`src/rtl/mips_cpu_muldiv.sv`:
```
// Iterative HI/LO multiply/divide unit: MULT/MULTU/DIV/DIVU plus MTHI/MTLO writes.
// Operates on magnitudes and applies sign fixup in a single FINISH cycle.
module mips_cpu_muldiv #(
   parameter int WIDTH           = 32,
   parameter int STEPS_PER_CYCLE = 1
) (
   input  logic             clk,
   input  logic             reset,
   input  logic             start,
   input  logic [2:0]       op,
   input  logic [WIDTH-1:0] a,
   input  logic [WIDTH-1:0] b,
   output logic             busy,
   output logic             done,
   output logic [WIDTH-1:0] hi,
   output logic [WIDTH-1:0] lo
);

   localparam int ITER  = WIDTH / STEPS_PER_CYCLE;
   localparam int CNT_W = (ITER > 1) ? $clog2(ITER) : 1;
   localparam logic [CNT_W-1:0] LAST = CNT_W'(ITER - 1);

   typedef enum logic [1:0] {
      IDLE   = 2'd0,
      RUN    = 2'd1,
      FINISH = 2'd2
   } state_t;

   state_t state;
   state_t state_next;

   logic             is_mul_op;
   logic             is_div_op;
   logic             is_mthi;
   logic             is_mtlo;
   logic             signed_op;
   logic             accept;
   logic [WIDTH-1:0] a_mag;
   logic [WIDTH-1:0] b_mag;

   logic [CNT_W-1:0] cnt;
   logic             is_div;
   logic             div_zero;
   logic             neg_lo;
   logic             neg_hi;
   logic [WIDTH-1:0] hi_acc;
   logic [WIDTH-1:0] lo_acc;
   logic [WIDTH-1:0] opnd;

   logic [WIDTH-1:0]   step_hi;
   logic [WIDTH-1:0]   step_lo;
   logic [WIDTH:0]     trial;
   logic [WIDTH:0]     sum;
   logic               qbit;
   logic [2*WIDTH-1:0] prod;
   logic [2*WIDTH-1:0] prod_fix;
   logic [WIDTH-1:0]   res_hi;
   logic [WIDTH-1:0]   res_lo;

   always_comb begin
      is_mul_op = (op[2:1] == 2'b00);
      is_div_op = (op[2:1] == 2'b01);
      is_mthi   = (op == 3'b100);
      is_mtlo   = (op == 3'b101);
      signed_op = ~op[0];
      accept    = start && (state == IDLE) && (is_mul_op || is_div_op);
      a_mag     = (signed_op && a[WIDTH-1]) ? -a : a;
      b_mag     = (signed_op && b[WIDTH-1]) ? -b : b;
   end

   always_ff @(posedge clk) begin
      if (!reset) begin
         state <= IDLE;
      end else begin
         state <= state_next;
      end
   end

   always_comb begin
      state_next = state;
      busy       = 1'b0;
      case (state)
         IDLE: begin
            if (accept) begin
               state_next = RUN;
            end
         end
         RUN: begin
            busy = 1'b1;
            if (cnt == LAST) begin
               state_next = FINISH;
            end
         end
         FINISH: begin
            busy       = 1'b1;
            state_next = IDLE;
         end
         default: state_next = IDLE;
      endcase
   end

   // Multiply: {hi_acc,lo_acc} shifts right, multiplier bits leave lo_acc[0].
   // Divide: dividend bits leave lo_acc MSB into the remainder, quotient enters lo_acc LSB.
   always_comb begin
      step_hi = hi_acc;
      step_lo = lo_acc;
      trial   = '0;
      sum     = '0;
      qbit    = 1'b0;
      for (int i = 0; i < STEPS_PER_CYCLE; i++) begin
         if (is_div) begin
            trial = {step_hi, step_lo[WIDTH-1]};
            qbit  = (trial >= {1'b0, opnd});
            if (qbit) begin
               trial = trial - {1'b0, opnd};
            end
            step_hi = trial[WIDTH-1:0];
            step_lo = {step_lo[WIDTH-2:0], qbit};
         end else begin
            sum     = {1'b0, step_hi} + (step_lo[0] ? {1'b0, opnd} : {(WIDTH+1){1'b0}});
            step_hi = sum[WIDTH:1];
            step_lo = {sum[0], step_lo[WIDTH-1:1]};
         end
      end
   end

   // Divide by zero leaves remainder=|a|, so the normal sign fixup already yields hi=a.
   always_comb begin
      prod     = {hi_acc, lo_acc};
      prod_fix = neg_lo ? -prod : prod;
      if (is_div) begin
         res_hi = neg_hi ? -hi_acc : hi_acc;
         res_lo = div_zero ? {WIDTH{1'b1}} : (neg_lo ? -lo_acc : lo_acc);
      end else begin
         res_hi = prod_fix[2*WIDTH-1:WIDTH];
         res_lo = prod_fix[WIDTH-1:0];
      end
   end

   always_ff @(posedge clk) begin
      if (!reset) begin
         hi       <= '0;
         lo       <= '0;
         done     <= 1'b0;
         cnt      <= '0;
         is_div   <= 1'b0;
         div_zero <= 1'b0;
         neg_lo   <= 1'b0;
         neg_hi   <= 1'b0;
         hi_acc   <= '0;
         lo_acc   <= '0;
         opnd     <= '0;
      end else begin
         done <= 1'b0;
         case (state)
            IDLE: begin
               if (start && is_mthi) begin
                  hi <= a;
               end
               if (start && is_mtlo) begin
                  lo <= a;
               end
               if (accept) begin
                  cnt      <= '0;
                  is_div   <= is_div_op;
                  div_zero <= is_div_op && (b == '0);
                  neg_lo   <= signed_op && (a[WIDTH-1] ^ b[WIDTH-1]);
                  neg_hi   <= signed_op && a[WIDTH-1];
                  hi_acc   <= '0;
                  lo_acc   <= is_div_op ? a_mag : b_mag;
                  opnd     <= is_div_op ? b_mag : a_mag;
               end
            end
            RUN: begin
               hi_acc <= step_hi;
               lo_acc <= step_lo;
               cnt    <= cnt + CNT_W'(1);
            end
            FINISH: begin
               hi   <= res_hi;
               lo   <= res_lo;
               done <= 1'b1;
            end
            default: ;
         endcase
      end
   end

endmodule

```
`config.mk`:
```
export PLATFORM = ihp-sg13g2
export DESIGN_NAME = mips_cpu_muldiv
export DESIGN_NICKNAME = d
export VERILOG_FILES = /design/src/rtl/mips_cpu_muldiv.sv
export SDC_FILE = /design/constraint.sdc
export NUM_CORES = 1
export LEC_CHECK = 0
export BUFFER_PORTS_ARGS = -buffer_cell sg13g2_buf_2
export CAP_MARGIN = 15
export CORE_ASPECT_RATIO = 1.4
export CORE_MARGIN = 20
export CORE_UTILIZATION = 45
export CTS_BUF_LIST = sg13g2_buf_8
export DETAILED_ROUTE_END_ITERATION = 16
export PLACE_DENSITY = 0.67
export SYNTH_ARGS = -nofsm -noshare
export SYNTH_HDL_FRONTEND = slang
export SYNTH_SLANG_ARGS = --single-unit
```
`constraint.sdc`:
```
create_clock -name clk -period 4.37 [get_ports clk]
set_input_delay 0.6555 -clock clk [delete_from_list [all_inputs] [get_ports clk]]
set_output_delay 0.6555 -clock clk [all_outputs]
set_load 0.02 [all_outputs]
```
Yosys cells after proc, flatten, opt, wreduce, memory -nomap -nowiden:

Index checks and enable logic that the tools add are counted.

* register bits: 172
* input port bits: 70

* $add $sub $neg: 8
* $lt $le $gt $ge: 1
* eq/ne operators: 10
* multiplexer cells: 29
* bitwise operators: 2
* reduce and logical (&&, ||, !) cells: 20

Operators by type and width (count)
* $mux 32: 17
* $pmux 32 s2: 4
* $neg 32->32: 4
* $mux 64: 1
* $neg 64->64: 1
* $add 32x32->33: 1
* $ge 33x32->1: 1
* $logic_not 32->1: 1
* $sub 32x32->32: 1
* $pmux 5 s2: 1
* $reduce_and 2->1: 5
* $logic_and 1x1->1: 8
* $eq 3x3->1 const B: 2
* $add 5x1->5 const B: 1
* $eq 5x5->1 const B: 1
* $mux 5: 1
* $eq 2x1->1 const B: 2
* $logic_not 2->1: 2
* $mux 2: 2
* $ne 2x1->1 const B: 2
* $ne 2x2->1 const B: 2
* $pmux 2 s2: 1
* $reduce_bool 2->1: 2
* $eq 2x2->1 const B: 1
* other kinds (5): 6

Depth between registers and ports, before layout:

Gate-level depths: netlist (run 1).

* word-level depth: 6
* mapped depth: 23
* depth with buffers taken out: 16

Worst setup path after synthesis (run 1):

Ideal clock, no wire load.

* kind: input to register
* start: in a[2]
* end: reg lo_acc[30]
* arrival time: 2.858 ns
* slack: 1.374 ns
* stages: 20
* buffers on the path: 4
* path through: buf_2 nor4_2 nor2b_1 nand4_1 buf_2 or4_1 buf_1 nor4_2 nand2b_1 or4_1 or2_1 buf_2 nor4_1 nor2b_1 nand2b_2 nor3_1 nor2_1 xor2_1 a22oi_1 a221oi_1

* cells in the longest elaborated chain, start to end: 5

Ends and longest elaborated chain
* start, declared: RTL line 11 `input logic [WIDTH-1:0] a,`
* $neg 32->32: RTL line 67 `a_mag = (signed_op && a[WIDTH-1]) ? -a : a;`
* $mux 32: RTL line 67
* $mux 32: RTL line 170 `lo_acc <= is_div_op ? a_mag : b_mag;`
* $mux 32: RTL line 163 `if (accept) begin`
* $pmux 32 s2: RTL line 155 `case (state)`
* end signal, assigned: RTL line 170
* end signal, assigned: RTL line 176 `lo_acc <= step_lo;`
* end, declared: RTL line 47 `logic [WIDTH-1:0] lo_acc;`

Every way passes these cells. The select of a mux whose other input is x is not followed.
A chain may end at the register's enable or synchronous reset.

Final worst setup path (run 1):

* start: reg lo_acc[0]
* end: reg hi_acc[30]

* cells in the longest elaborated chain, start to end: 4

Ends and longest elaborated chain
* $mux 32: RTL line 120 `sum = {1'b0, step_hi} + (step_lo[0] ? {1'b0, opnd} : {(WIDTH+1){1'b0}});`
* $add 32x32->33: RTL line 120
* $mux 32: RTL line 111 `if (is_div) begin`
* $pmux 32 s2: RTL line 155
* end signal, assigned: RTL line 175 `hi_acc <= step_hi;`
* end, declared: RTL line 46 `logic [WIDTH-1:0] hi_acc;`

Every way passes these cells.

==> impl_metrics.ini, run 1 <==
[global_routing]
grt_first_pass_wirelength_um = 115000
grt.total_usage = 0.112
grt_start_max_net_pins = 17
grt_pass1_vias = 16167
overflow = 0
antenna_found_initial = 0

[floorplan]
core_area_mm2 = 0.0648
die_width_um = 257
io_pins = 136
taps = 0
start_util = 0.460
dieArea_mm2 = 0.0886
rows = 79
die_h_um = 344

[drt]
ant_nets = 0
drcViolationCount = 0
drt_iter0_markers = 1341
drt-vias-per-instance = 6.60
wl_per_cell_um = 29.0
dr.pass1.iters = 4
via_count = 17303
wl_um = 76000

[cts]
numCtsBuffers = 49
numClockSinks = 172
clkSlewWorstSetupHoldPaths_ns = 0.03
cts_tree = built
cts_root_buf = buf_8
h-tree-depth = 5
postCtsSetupRepairBufs = 0
cts_resized = 0
cts_hold_buf = 0
clockBufferDepth = 3
clock_latency_ns = 0.33

[sta]
max_freq_ghz = 0.289
finalSetupViolations = 0
min_period_over_period = 0.793
rsz0062_at_grt = no
hold_violations = 0
drv_fanout = 1
maxSlewViolCount = 0
finClkSkew_ns = 0.0113
slew_headroom = 0.732
holdWs_ns = 0.306
setup_tns_ns = 0
tightest_slew_ns = 0.671
final_period_minus_worst_setup_slack_ns = 3.47

[synth]
synth_area_leaders = dfrbpq_1 28%, o21ai_1 7.6%, xnor2_1 7.4%, buf_1 6.2%, nor2_1 6.0%
yosys_register_bits = 172
ys_seq_area_frac = 0.283
syn_area_mm2 = 0.0298
postSynthAreaPerCell_um2 = 12.6
synth_top_area_frac = 0.283
yosysUniqueCellTypes = 37
yosys_warnings = 1
yosys.area.top_type = dfrbpq_1
synth_cells = 2363

[setup_path]
cp.depth = 18
path_delay_family = compound AO/OA/AOI/OAI gates
crit_path_end_kind = register
crit_fanout = 8
crit_top_cell = o21ai_1
ff2ff_path_depth = 18
worst-path-buf-inv = 2
critical_path_class = register to register
cp.arrival_ns = 3.66
start_kind = register
critPathMaxStageDelay_ns = 0.31
crit_required_ns = 4.56
crit_path_cell_trace = buf_1, buf_1, o21ai_1, nor2_1, nand3b_1, o21ai_1, a221oi_1, o21ai_1, nand4_1, o21ai_1, a22oi_1, o21ai_1, a221oi_1, a21oi_1, o21ai_1, or3_1, a221oi_1, nand4_1
cpMaxStageDelayCell = a221oi_1

[finish]
fin_nets = 2682
area_delta_synth_final_pct = 8.50
antenna_cells = 0
postLayoutCoreUtil = 0.499
drive_above_1_share = 0.0820
layout_common_cells = 248 x nor2_1, 248 x o21ai_1, 216 x buf_1

[flow_run]
drv_cap = 0

[power_and_ir_drop]
total_leakage_power_nw = 2150
total_power_w = 0.00428
power.density_mw_per_mm2 = 133
vdd_drop_max_uv = 3200

[place]
gp_congestion = 0.519
port-buffer-count = 135
hpwl_um = 62500

[min_path]
holdCritPathClass = register to register
hold_path_depth = 2

[status]
status = finished with violations
violations = fanout limit
## tightest hold or removal path: stages (launching register included)
cell and delay, ns:
dfrbpq_1 0.18, nand2_1 0.05, nor2_1 0.04
## cell usage after synthesis
cell type / number
buf_8: 8
nor4_2: 10
xnor2_1: 151
a221oi_1: 67
a21o_1: 18
nor2b_1: 34
nand2b_1: 77
or3_1: 10
o21ai_1: 248
buf_2: 39
dfrbpq_1: 172
nor3_1: 87
nor2b_2: 1
nand3_1: 86
and4_1: 2
a22oi_1: 63
nor4_1: 25
nand2_2: 1
nor2_1: 248
nor3_2: 3
nand3b_1: 7
or2_1: 31
and2_1: 27
mux2_1: 53
nand2b_2: 5
inv_1: 70
buf_4: 24
buf_1: 254
or4_1: 9
nand2_1: 215
and3_1: 11
nand4_1: 27
nor2_2: 3
a21oi_2: 7
a21oi_1: 186
xor2_1: 83
tiehi: 1
## per-layer routing
| metal | routed length (um) | track usage | vias up |
|---|---|---|---|
| Metal2 | 39400 | 0.297 | 7963 |
| Metal4 | 6650 | 0.0111 | 8 |
| Metal1 | - | - | 8456 |
| Metal5 | 38 | 0 | - |
| Metal3 | 29900 | 0.155 | 876 |
## final cells by class
cell class	count	area, um2
flip-flops and latches	172	8430
clock buffers	49	1160
multi-input cells	1795	18200
fillers	3972	32500
tie cells	172	1250
inverters	70	381
repair buffers	352	2800
clock inverters	12	65.3
## through the flow
stage                     area [um2]  instances  setup WS [ns]
after floorplan                31000       2534           1.37
after global placement         31100       2561          0.853
after detailed placement       31100       2561          0.839
after CTS                      32300       2622          0.971
after global routing           32300       2622          0.618
final                          32300       2622          0.905
## registers in the layout, summed over array words and instances (netlist names)
| signal | count |
|---|---|
| hi | 32 |
| neg_lo | 1 |
| lo_acc | 32 |
| state | 2 |
| div_zero | 1 |
| done | 1 |
| lo | 32 |
| is_div | 1 |
| hi_acc | 32 |
| opnd | 32 |
| cnt | 5 |
| neg_hi | 1 |
## final timing paths
| kind | endpoint | startpoint | slack, ns |
|---|---|---|---|
| hold reg to reg | state[1]$_SDFFE_PN0P_ | cnt[4]$_SDFFE_PN0P_ | 0.31 |
| hold / removal | state[1]$_SDFFE_PN0P_ | cnt[4]$_SDFFE_PN0P_ | 0.31 |
| setup reg to reg | hi_acc[30]$_SDFFE_PN0P_ | lo_acc[0]$_SDFFE_PN0P_ | 0.90 |
| setup / recovery | hi_acc[30]$_SDFFE_PN0P_ | lo_acc[0]$_SDFFE_PN0P_ | 0.90 |
## power by group
part / switching, W / internal, W
Clock: 0.000520 / 0.000830
Combinational: 0.000413 / 0.000242
Sequential: 0.0000595 / 0.00222
Total: 0.000992 / 0.00329
## cell families after synthesis
logic type,Yosys count,share of synthesized area
AOI/OAI and AO/OA,589,0.199
xor gates and xnor gates,234,0.114
buffers and inverters,395,0.105
DFF,172,0.283
muxes,53,0.0323
other,1,0.000244
and+or+nand+nor,919,0.267
(Power assumes the default switching activity.)
==> run 2: changes to the inputs <==
--- a/config.mk
+++ b/config.mk
@@ -5,6 +5,7 @@
 export SDC_FILE = /design/constraint.sdc
 export NUM_CORES = 1
 export LEC_CHECK = 0
+export ABC_AREA = 1
 export BUFFER_PORTS_ARGS = -buffer_cell sg13g2_buf_2
 export CAP_MARGIN = 15
 export CORE_ASPECT_RATIO = 1.4
==> constraint.sdc (replaced) <==
create_clock -name clk -period 3.6 [get_ports clk]
set_input_delay 0.54 -clock clk [delete_from_list [all_inputs] [get_ports clk]]
set_output_delay 0.54 -clock clk [all_outputs]
set_load 0.02 [all_outputs]
==> run 2 against run 1 <==
  * The run ends with fanout limit, setup timing unresolved
  * Register-to-register slack worse by 1.2 ns
  * Synthesized cell count is 5.8% lower
  * Count of clock-buffer cells in the layout stayed put
  * Largest cell class unchanged
==> impl_metrics.ini, run 2 <==
[status]
status = finished with violations
violations = fanout limit, setup timing

[power_and_ir_drop]
power.density_mw_per_mm2 = 165
vdd_drop_max_uv = 3390
total_leakage_power_nw = 1660

[sta]
min_period_over_period = 1.09
setup_slack_ns = -0.319
final_period_minus_worst_setup_slack_ns = 3.92
drv_fanout = 1
hold_violations = 0
max_freq_ghz = 0.255
finalSetupViolations = 23
slew_headroom = 0.737
rsz0062_at_grt = yes
tightest_slew_ns = 0.660
maxSlewViolCount = 0
finClkSkew_ns = 0.0133

[cts]
cts_root_buf = buf_8
h-tree-depth = 5
cts_hold_buf = 0
cts_tree = built
clkSlewWorstSetupHoldPaths_ns = 0.03
numCtsBuffers = 49
clock_latency_ns = 0.32
numClockSinks = 172
clockBufferDepth = 3

[floorplan]
dieArea_mm2 = 0.0796
die_h_um = 326
die_width_um = 244
io_pins = 136
rows = 74
taps = 0
core_area_mm2 = 0.0571
start_util = 0.460

[global_routing]
grt_util_metal2 = 0.322
grt_first_pass_wirelength_um = 115000
grt_busiest_layer = Metal2
antenna_found_initial = 0
use_metal4 = 0.0149
overflow = 0
use_metal3 = 0.187
grt_pass1_vias = 15722
grt_start_max_net_pins = 17
grt.total_usage = 0.127

[synth]
syn_area_mm2 = 0.0263
synth_comb_area_leader = simple AND/OR/NAND/NOR gates
yosys.area_share.simple = 0.298
yosysMostFrequentCell = nand2_1
postSynthAreaPerCell_um2 = 11.8
ys_seq_area_frac = 0.321
synth_top_area_frac = 0.321
yosys_register_bits = 172
synth.mux.area_fraction = 0
synth_compound_area_frac = 0.211
yosys_warnings = 1
synth_xor_area_frac = 0.0729
synth_cells = 2226
yosys.area.top_type = dfrbpq_1
synth_area_leaders = dfrbpq_1 32%, nand2_1 10%, o21ai_1 8.0%, a21oi_1 6.4%, nor2_1 6.3%
synth-main-ff-cell = dfrbpq_1
yosysUniqueCellTypes = 33
synth_commonest_cells = 367 x nand2_1, 232 x o21ai_1, 229 x nor2_1, 212 x inv_1, 184 x a21oi_1

[min_path]
holdCritPathClass = register to register
hold_start = neg_hi$_SDFFE_PN0P_

[drt]
ant_nets = 0
drt-vias-per-instance = 6.22
dr.pass1.iters = 5
wl_per_cell_um = 28.4
via_count = 17979
wl_um = 82000
drt_iter0_markers = 1791
drcViolationCount = 0

[setup_path]
crit_path_start = lo_acc[1]$_SDFFE_PN0P_
r2r_start = lo_acc[1]$_SDFFE_PN0P_
crit_path_end_kind = register
cp.arrival_ns = 4.11
cpMaxStageDelayCell = dfrbpq_2
crit_fanout = 5
critical_path_class = register to register
crit_required_ns = 3.79
start_kind = register
critPathMaxStageDelay_ns = 0.18

[finish]
area_delta_synth_final_pct = 24.6
fillCellCount = 3382
antenna_cells = 0
multi_input_area_mm2 = 0.0156
layout_common_cells = 442 x buf_1, 337 x nand2_1, 232 x o21ai_1
drive_above_1_share = 0.124
seq_area_mm2 = 0.00844
postLayoutCoreUtil = 0.573
fin_nets = 2951
mostFrequentLayoutCell = buf_1

[place]
place_ws_ns = -0.322
hpwl_um = 64600
port-buffer-count = 135
gp_congestion = 0.517

[flow_run]
drv_cap = 0
==> run 2: cell count changes after synthesis, moves of 30 or more <==
| cell | previous run | this run |
|---|---|---|
| a221oi_1 | 67 | 37 |
| a22oi_1 | 63 | 98 |
| buf_1 | 254 | 155 |
| inv_1 | 70 | 212 |
| mux2_1 | 53 | 0 |
| nand2_1 | 215 | 367 |
| nand3_1 | 86 | 129 |
| nor3_1 | 87 | 47 |
| or2_1 | 31 | 0 |
| xnor2_1 | 151 | 111 |
| xor2_1 | 83 | 21 |
==> run 2: worst paths after layout <==
kind | endpoint | slack (ns) | cells past startpoint
max reg2reg | hi[22]$_SDFFE_PN0P_ | -0.32 | 41
max | hi[22]$_SDFFE_PN0P_ | -0.32 | 41
min reg2reg | neg_hi$_SDFFE_PN0P_ | 0.29 | 2
min | neg_hi$_SDFFE_PN0P_ | 0.29 | 2
==> run 2: layout make-up <==
cell class	count	share of cell area
Clock buffer	49	0.0353
Inverter	222	0.0394
Clock inverter	12	0.00200
Sequential cell	172	0.258
Tie cell	172	0.0382
Multi-Input combinational cell	1660	0.476
Timing Repair Buffer	604	0.152
==> run 2: worst max-delay path, delay by kind of cell, from the launching register on <==
| family | cells | cell delay [ns] |
|---|---|---|
| AND/OR/NAND/NOR | 33 | 2.82 |
| buffers and inverters | 5 | 0.33 |
| AO/OA/AOI/OAI | 2 | 0.27 |
| flip-flops | 1 | 0.18 |
| XOR/XNOR | 1 | 0.18 |
==> run 2: cells by family (layout without fill, tap and decap cells) <==
kind of cell	Yosys count	in the layout
AND/OR/NAND/NOR	965	965
AO/OA/AOI/OAI	563	563
buffers and inverters	393	887
flip-flops	172	172
XOR/XNOR	132	132
other	1	172
==> run 2: power by group <==
group	switching (W)	total [W]	internal (W)
Clock	0.000629	0.00164	0.00101
Combinational	0.000645	0.00102	0.000375
Sequential	0.0000564	0.00275	0.00269
==> run 2: timing repair <==
action	4_1_cts	5_1_grt
pin swaps	4	77
setup endpoints to repair	13	77
setup buffers	48	170
gates resized for setup	3	122
==> run 2: per-stage QoR <==
step | hold slack, ns | TNS, ns | cell area, um2 | power (W) | cells
finish | 0.294 | -3.94 | 32700 | 0.00541 | 2891
floorplan | 0.267 | 0 | 27500 | 0.00333 | 2397
global placement | 0.276 | -0.821 | 29400 | 0.00364 | 2620
CTS | 0.289 | -0.0347 | 31000 | 0.00530 | 2729
global route | 0.319 | -15.59 | 32700 | 0.00559 | 2891
detailed placement | 0.281 | -2.85 | 29400 | 0.00365 | 2620
==> run 2: routing by layer <==
metal	up-vias	wire, um
Metal1	8621	-
Metal2	8208	39000
Metal3	1127	33500
Metal4	23	9370
Metal5	-	129
==> run 3: changes to the inputs <==
--- a/config.mk
+++ b/config.mk
@@ -8,7 +8,6 @@
 export ABC_AREA = 1
 export BUFFER_PORTS_ARGS = -buffer_cell sg13g2_buf_2
 export CAP_MARGIN = 15
-export CORE_ASPECT_RATIO = 1.4
 export CORE_MARGIN = 20
 export CORE_UTILIZATION = 45
 export CTS_BUF_LIST = sg13g2_buf_8
==> run 3 against run 2 <==
  * Sequential cell count unchanged
  * Sequential power about the same
  * Clock skew increased by 0.0031 ns
  * The run still ends with fanout limit, setup timing unresolved
  * Routed wire length decreased by 4.9%
  * Setup slack improved by 0.29 ns
  * Combinational power decreased by 5%
  * First-iteration DRC count decreased by 30%
  * Count of clock-buffer cells in the layout unchanged
  * Non-clock buffer count decreased by 110
==> impl_metrics.ini, run 3 (synthesis gave the netlist of run 2 again) <==
[power_and_ir_drop]
total_leakage_power_nw = 1720
total_power_w = 0.00538
power.density_mw_per_mm2 = 168
vdd_drop_max_uv = 6760

[sta]
finalSetupViolations = 8
drv_fanout = 1
hold_violations = 0
finClkSkew_ns = 0.0164
final_period_minus_worst_setup_slack_ns = 3.63
maxSlewViolCount = 0
rsz0062_at_grt = yes
setup_slack_ns = -0.0292
min_period_over_period = 1.01
tightest_slew_ns = 0.542
slew_headroom = 0.784
max_freq_ghz = 0.276

[finish]
fillCellCount = 3445
seq_area_mm2 = 0.00843
layout_common_cells = 332 x buf_1, 307 x nand2_1, 232 x o21ai_1
antenna_cells = 0
fin_nets = 2841
mostFrequentLayoutCell = buf_1
multi_input_area_mm2 = 0.0157
area_delta_synth_final_pct = 22.0
drive_above_1_share = 0.137

[drt]
wl_per_cell_um = 28.0
drt-vias-per-instance = 6.15
dr.pass1.iters = 5
ant_nets = 0
drcViolationCount = 0
wl_um = 78000
metal3WireLength_um = 32900
metal4_wirelength_um = 7460
highest_layer = Metal5
via_count = 17102
wl_metal2_um = 37400
drt_iter0_markers = 1246

[min_path]
holdCritPathClass = register to register
hold_start = cnt[4]$_SDFFE_PN0P_
hold_path_depth = 2
min_to = state[1]$_SDFFE_PN0P_

[setup_path]
crit_required_ns = 3.78
crit_top_cell = nand2_2
rrSetupSlack_ns = -0.03
ff2ff_path_depth = 42
critPathMaxStageDelay_ns = 0.20
cp.arrival_ns = 3.80
cpMaxStageDelayCell = dfrbpq_2
critical_path_class = register to register
rr_endpoint = hi[29]$_SDFFE_PN0P_
start_kind = register
r2r_start = lo_acc[0]$_SDFFE_PN0P_
crit_fanout = 3
crit_path_end_kind = register

[cts]
clkSlewWorstSetupHoldPaths_ns = 0.03
clockBufferDepth = 3
numClockSinks = 172
cts_root_buf = buf_8
h-tree-depth = 5
cts_tree = built
numCtsBuffers = 49
clock_latency_ns = 0.32

[global_routing]
overflow = 0
grt_first_pass_wirelength_um = 113000
grt_pass1_vias = 15832
grt.total_usage = 0.123
antenna_found_initial = 0
grt_start_max_net_pins = 17

[status]
status = finished with violations
violations = fanout limit, setup timing

[flow_run]
drv_cap = 0

[floorplan]
die_width_um = 282
core_area_mm2 = 0.0575
start_util = 0.457
taps = 0
die_h_um = 282
io_pins = 136
rows = 63
dieArea_mm2 = 0.0793

[place]
place_ws_ns = -0.253
hpwl_um = 63200
port-buffer-count = 135
gp_congestion = 0.571
run 3: cell types whose count changed in the layout (fill, tap and decap cells not counted), sizes merged:
cell | previous run | this run
buf | 653 | 543
run 3: repair_timing:
action                                  4_1_cts  5_1_grt
endpoints found under the setup margin       33       65
resized for setup                             8      142
hold buffers                                  0        0
setup buffers                                10       73
pin swaps                                     2       51
run 3: worst max path at each step:
stage / start / endpoint / slack, ns / cells after the start
after floorplan: b[1] / lo_acc[31]$_SDFFE_PN0P_ / 0.22 / 40
after global placement: b[1] / lo_acc[31]$_SDFFE_PN0P_ / -0.17 / 41
after detailed placement: b[1] / lo_acc[31]$_SDFFE_PN0P_ / -0.25 / 41
after CTS: lo_acc[31]$_SDFFE_PN0P_ / hi_acc[13]$_SDFFE_PN0P_ / 0.004 / 39
after global routing: lo_acc[2]$_SDFFE_PN0P_ / hi[29]$_SDFFE_PN0P_ / -0.28 / 42
final: lo_acc[0]$_SDFFE_PN0P_ / hi[29]$_SDFFE_PN0P_ / -0.03 / 42
run 3: metrics by stage:
stage	hold slack, ns	util	TNS [ns]	std cells	area, um2
after floorplan	0.267	-	0	2397	27500
after global placement	0.279	0.514	-0.977	2638	29600
after detailed placement	0.288	0.514	-3.26	2638	29600
after CTS	0.287	0.537	0	2709	30900
after global routing	0.308	0.557	-7.94	2781	32000
final	0.292	0.557	-0.109	2781	32000
run 3: area by class of cell:
| type | instances | share of cell area |
|---|---|---|
| inverters | 222 | 0.0397 |
| repair buffers | 494 | 0.131 |
| flip-flops and latches | 172 | 0.263 |
| clock inverters | 12 | 0.00204 |
| clock buffers | 49 | 0.0361 |
| tie cells | 172 | 0.0390 |
| multi-input cells | 1660 | 0.489 |
run 3: power breakdown:
group | switching [W] | internal, W
registers | 0.0000563 | 0.00269
logic | 0.000616 | 0.000347
clock network | 0.000653 | 0.00101
run 3: critical path: cells and delay by family, from the launching register on:
family,cells,cell delay [ns]
AND/OR/NAND/NOR,32,2.50
XOR/XNOR,1,0.14
AO/OA/AOI/OAI,3,0.37
buffers and inverters,6,0.26
flip-flops,1,0.20
run 3: layer usage:
metal	track usage	up-vias
Metal5	0	-
Metal4	0.0124	26
Metal3	0.191	870
Metal2	0.304	7777
Metal1	-	8429
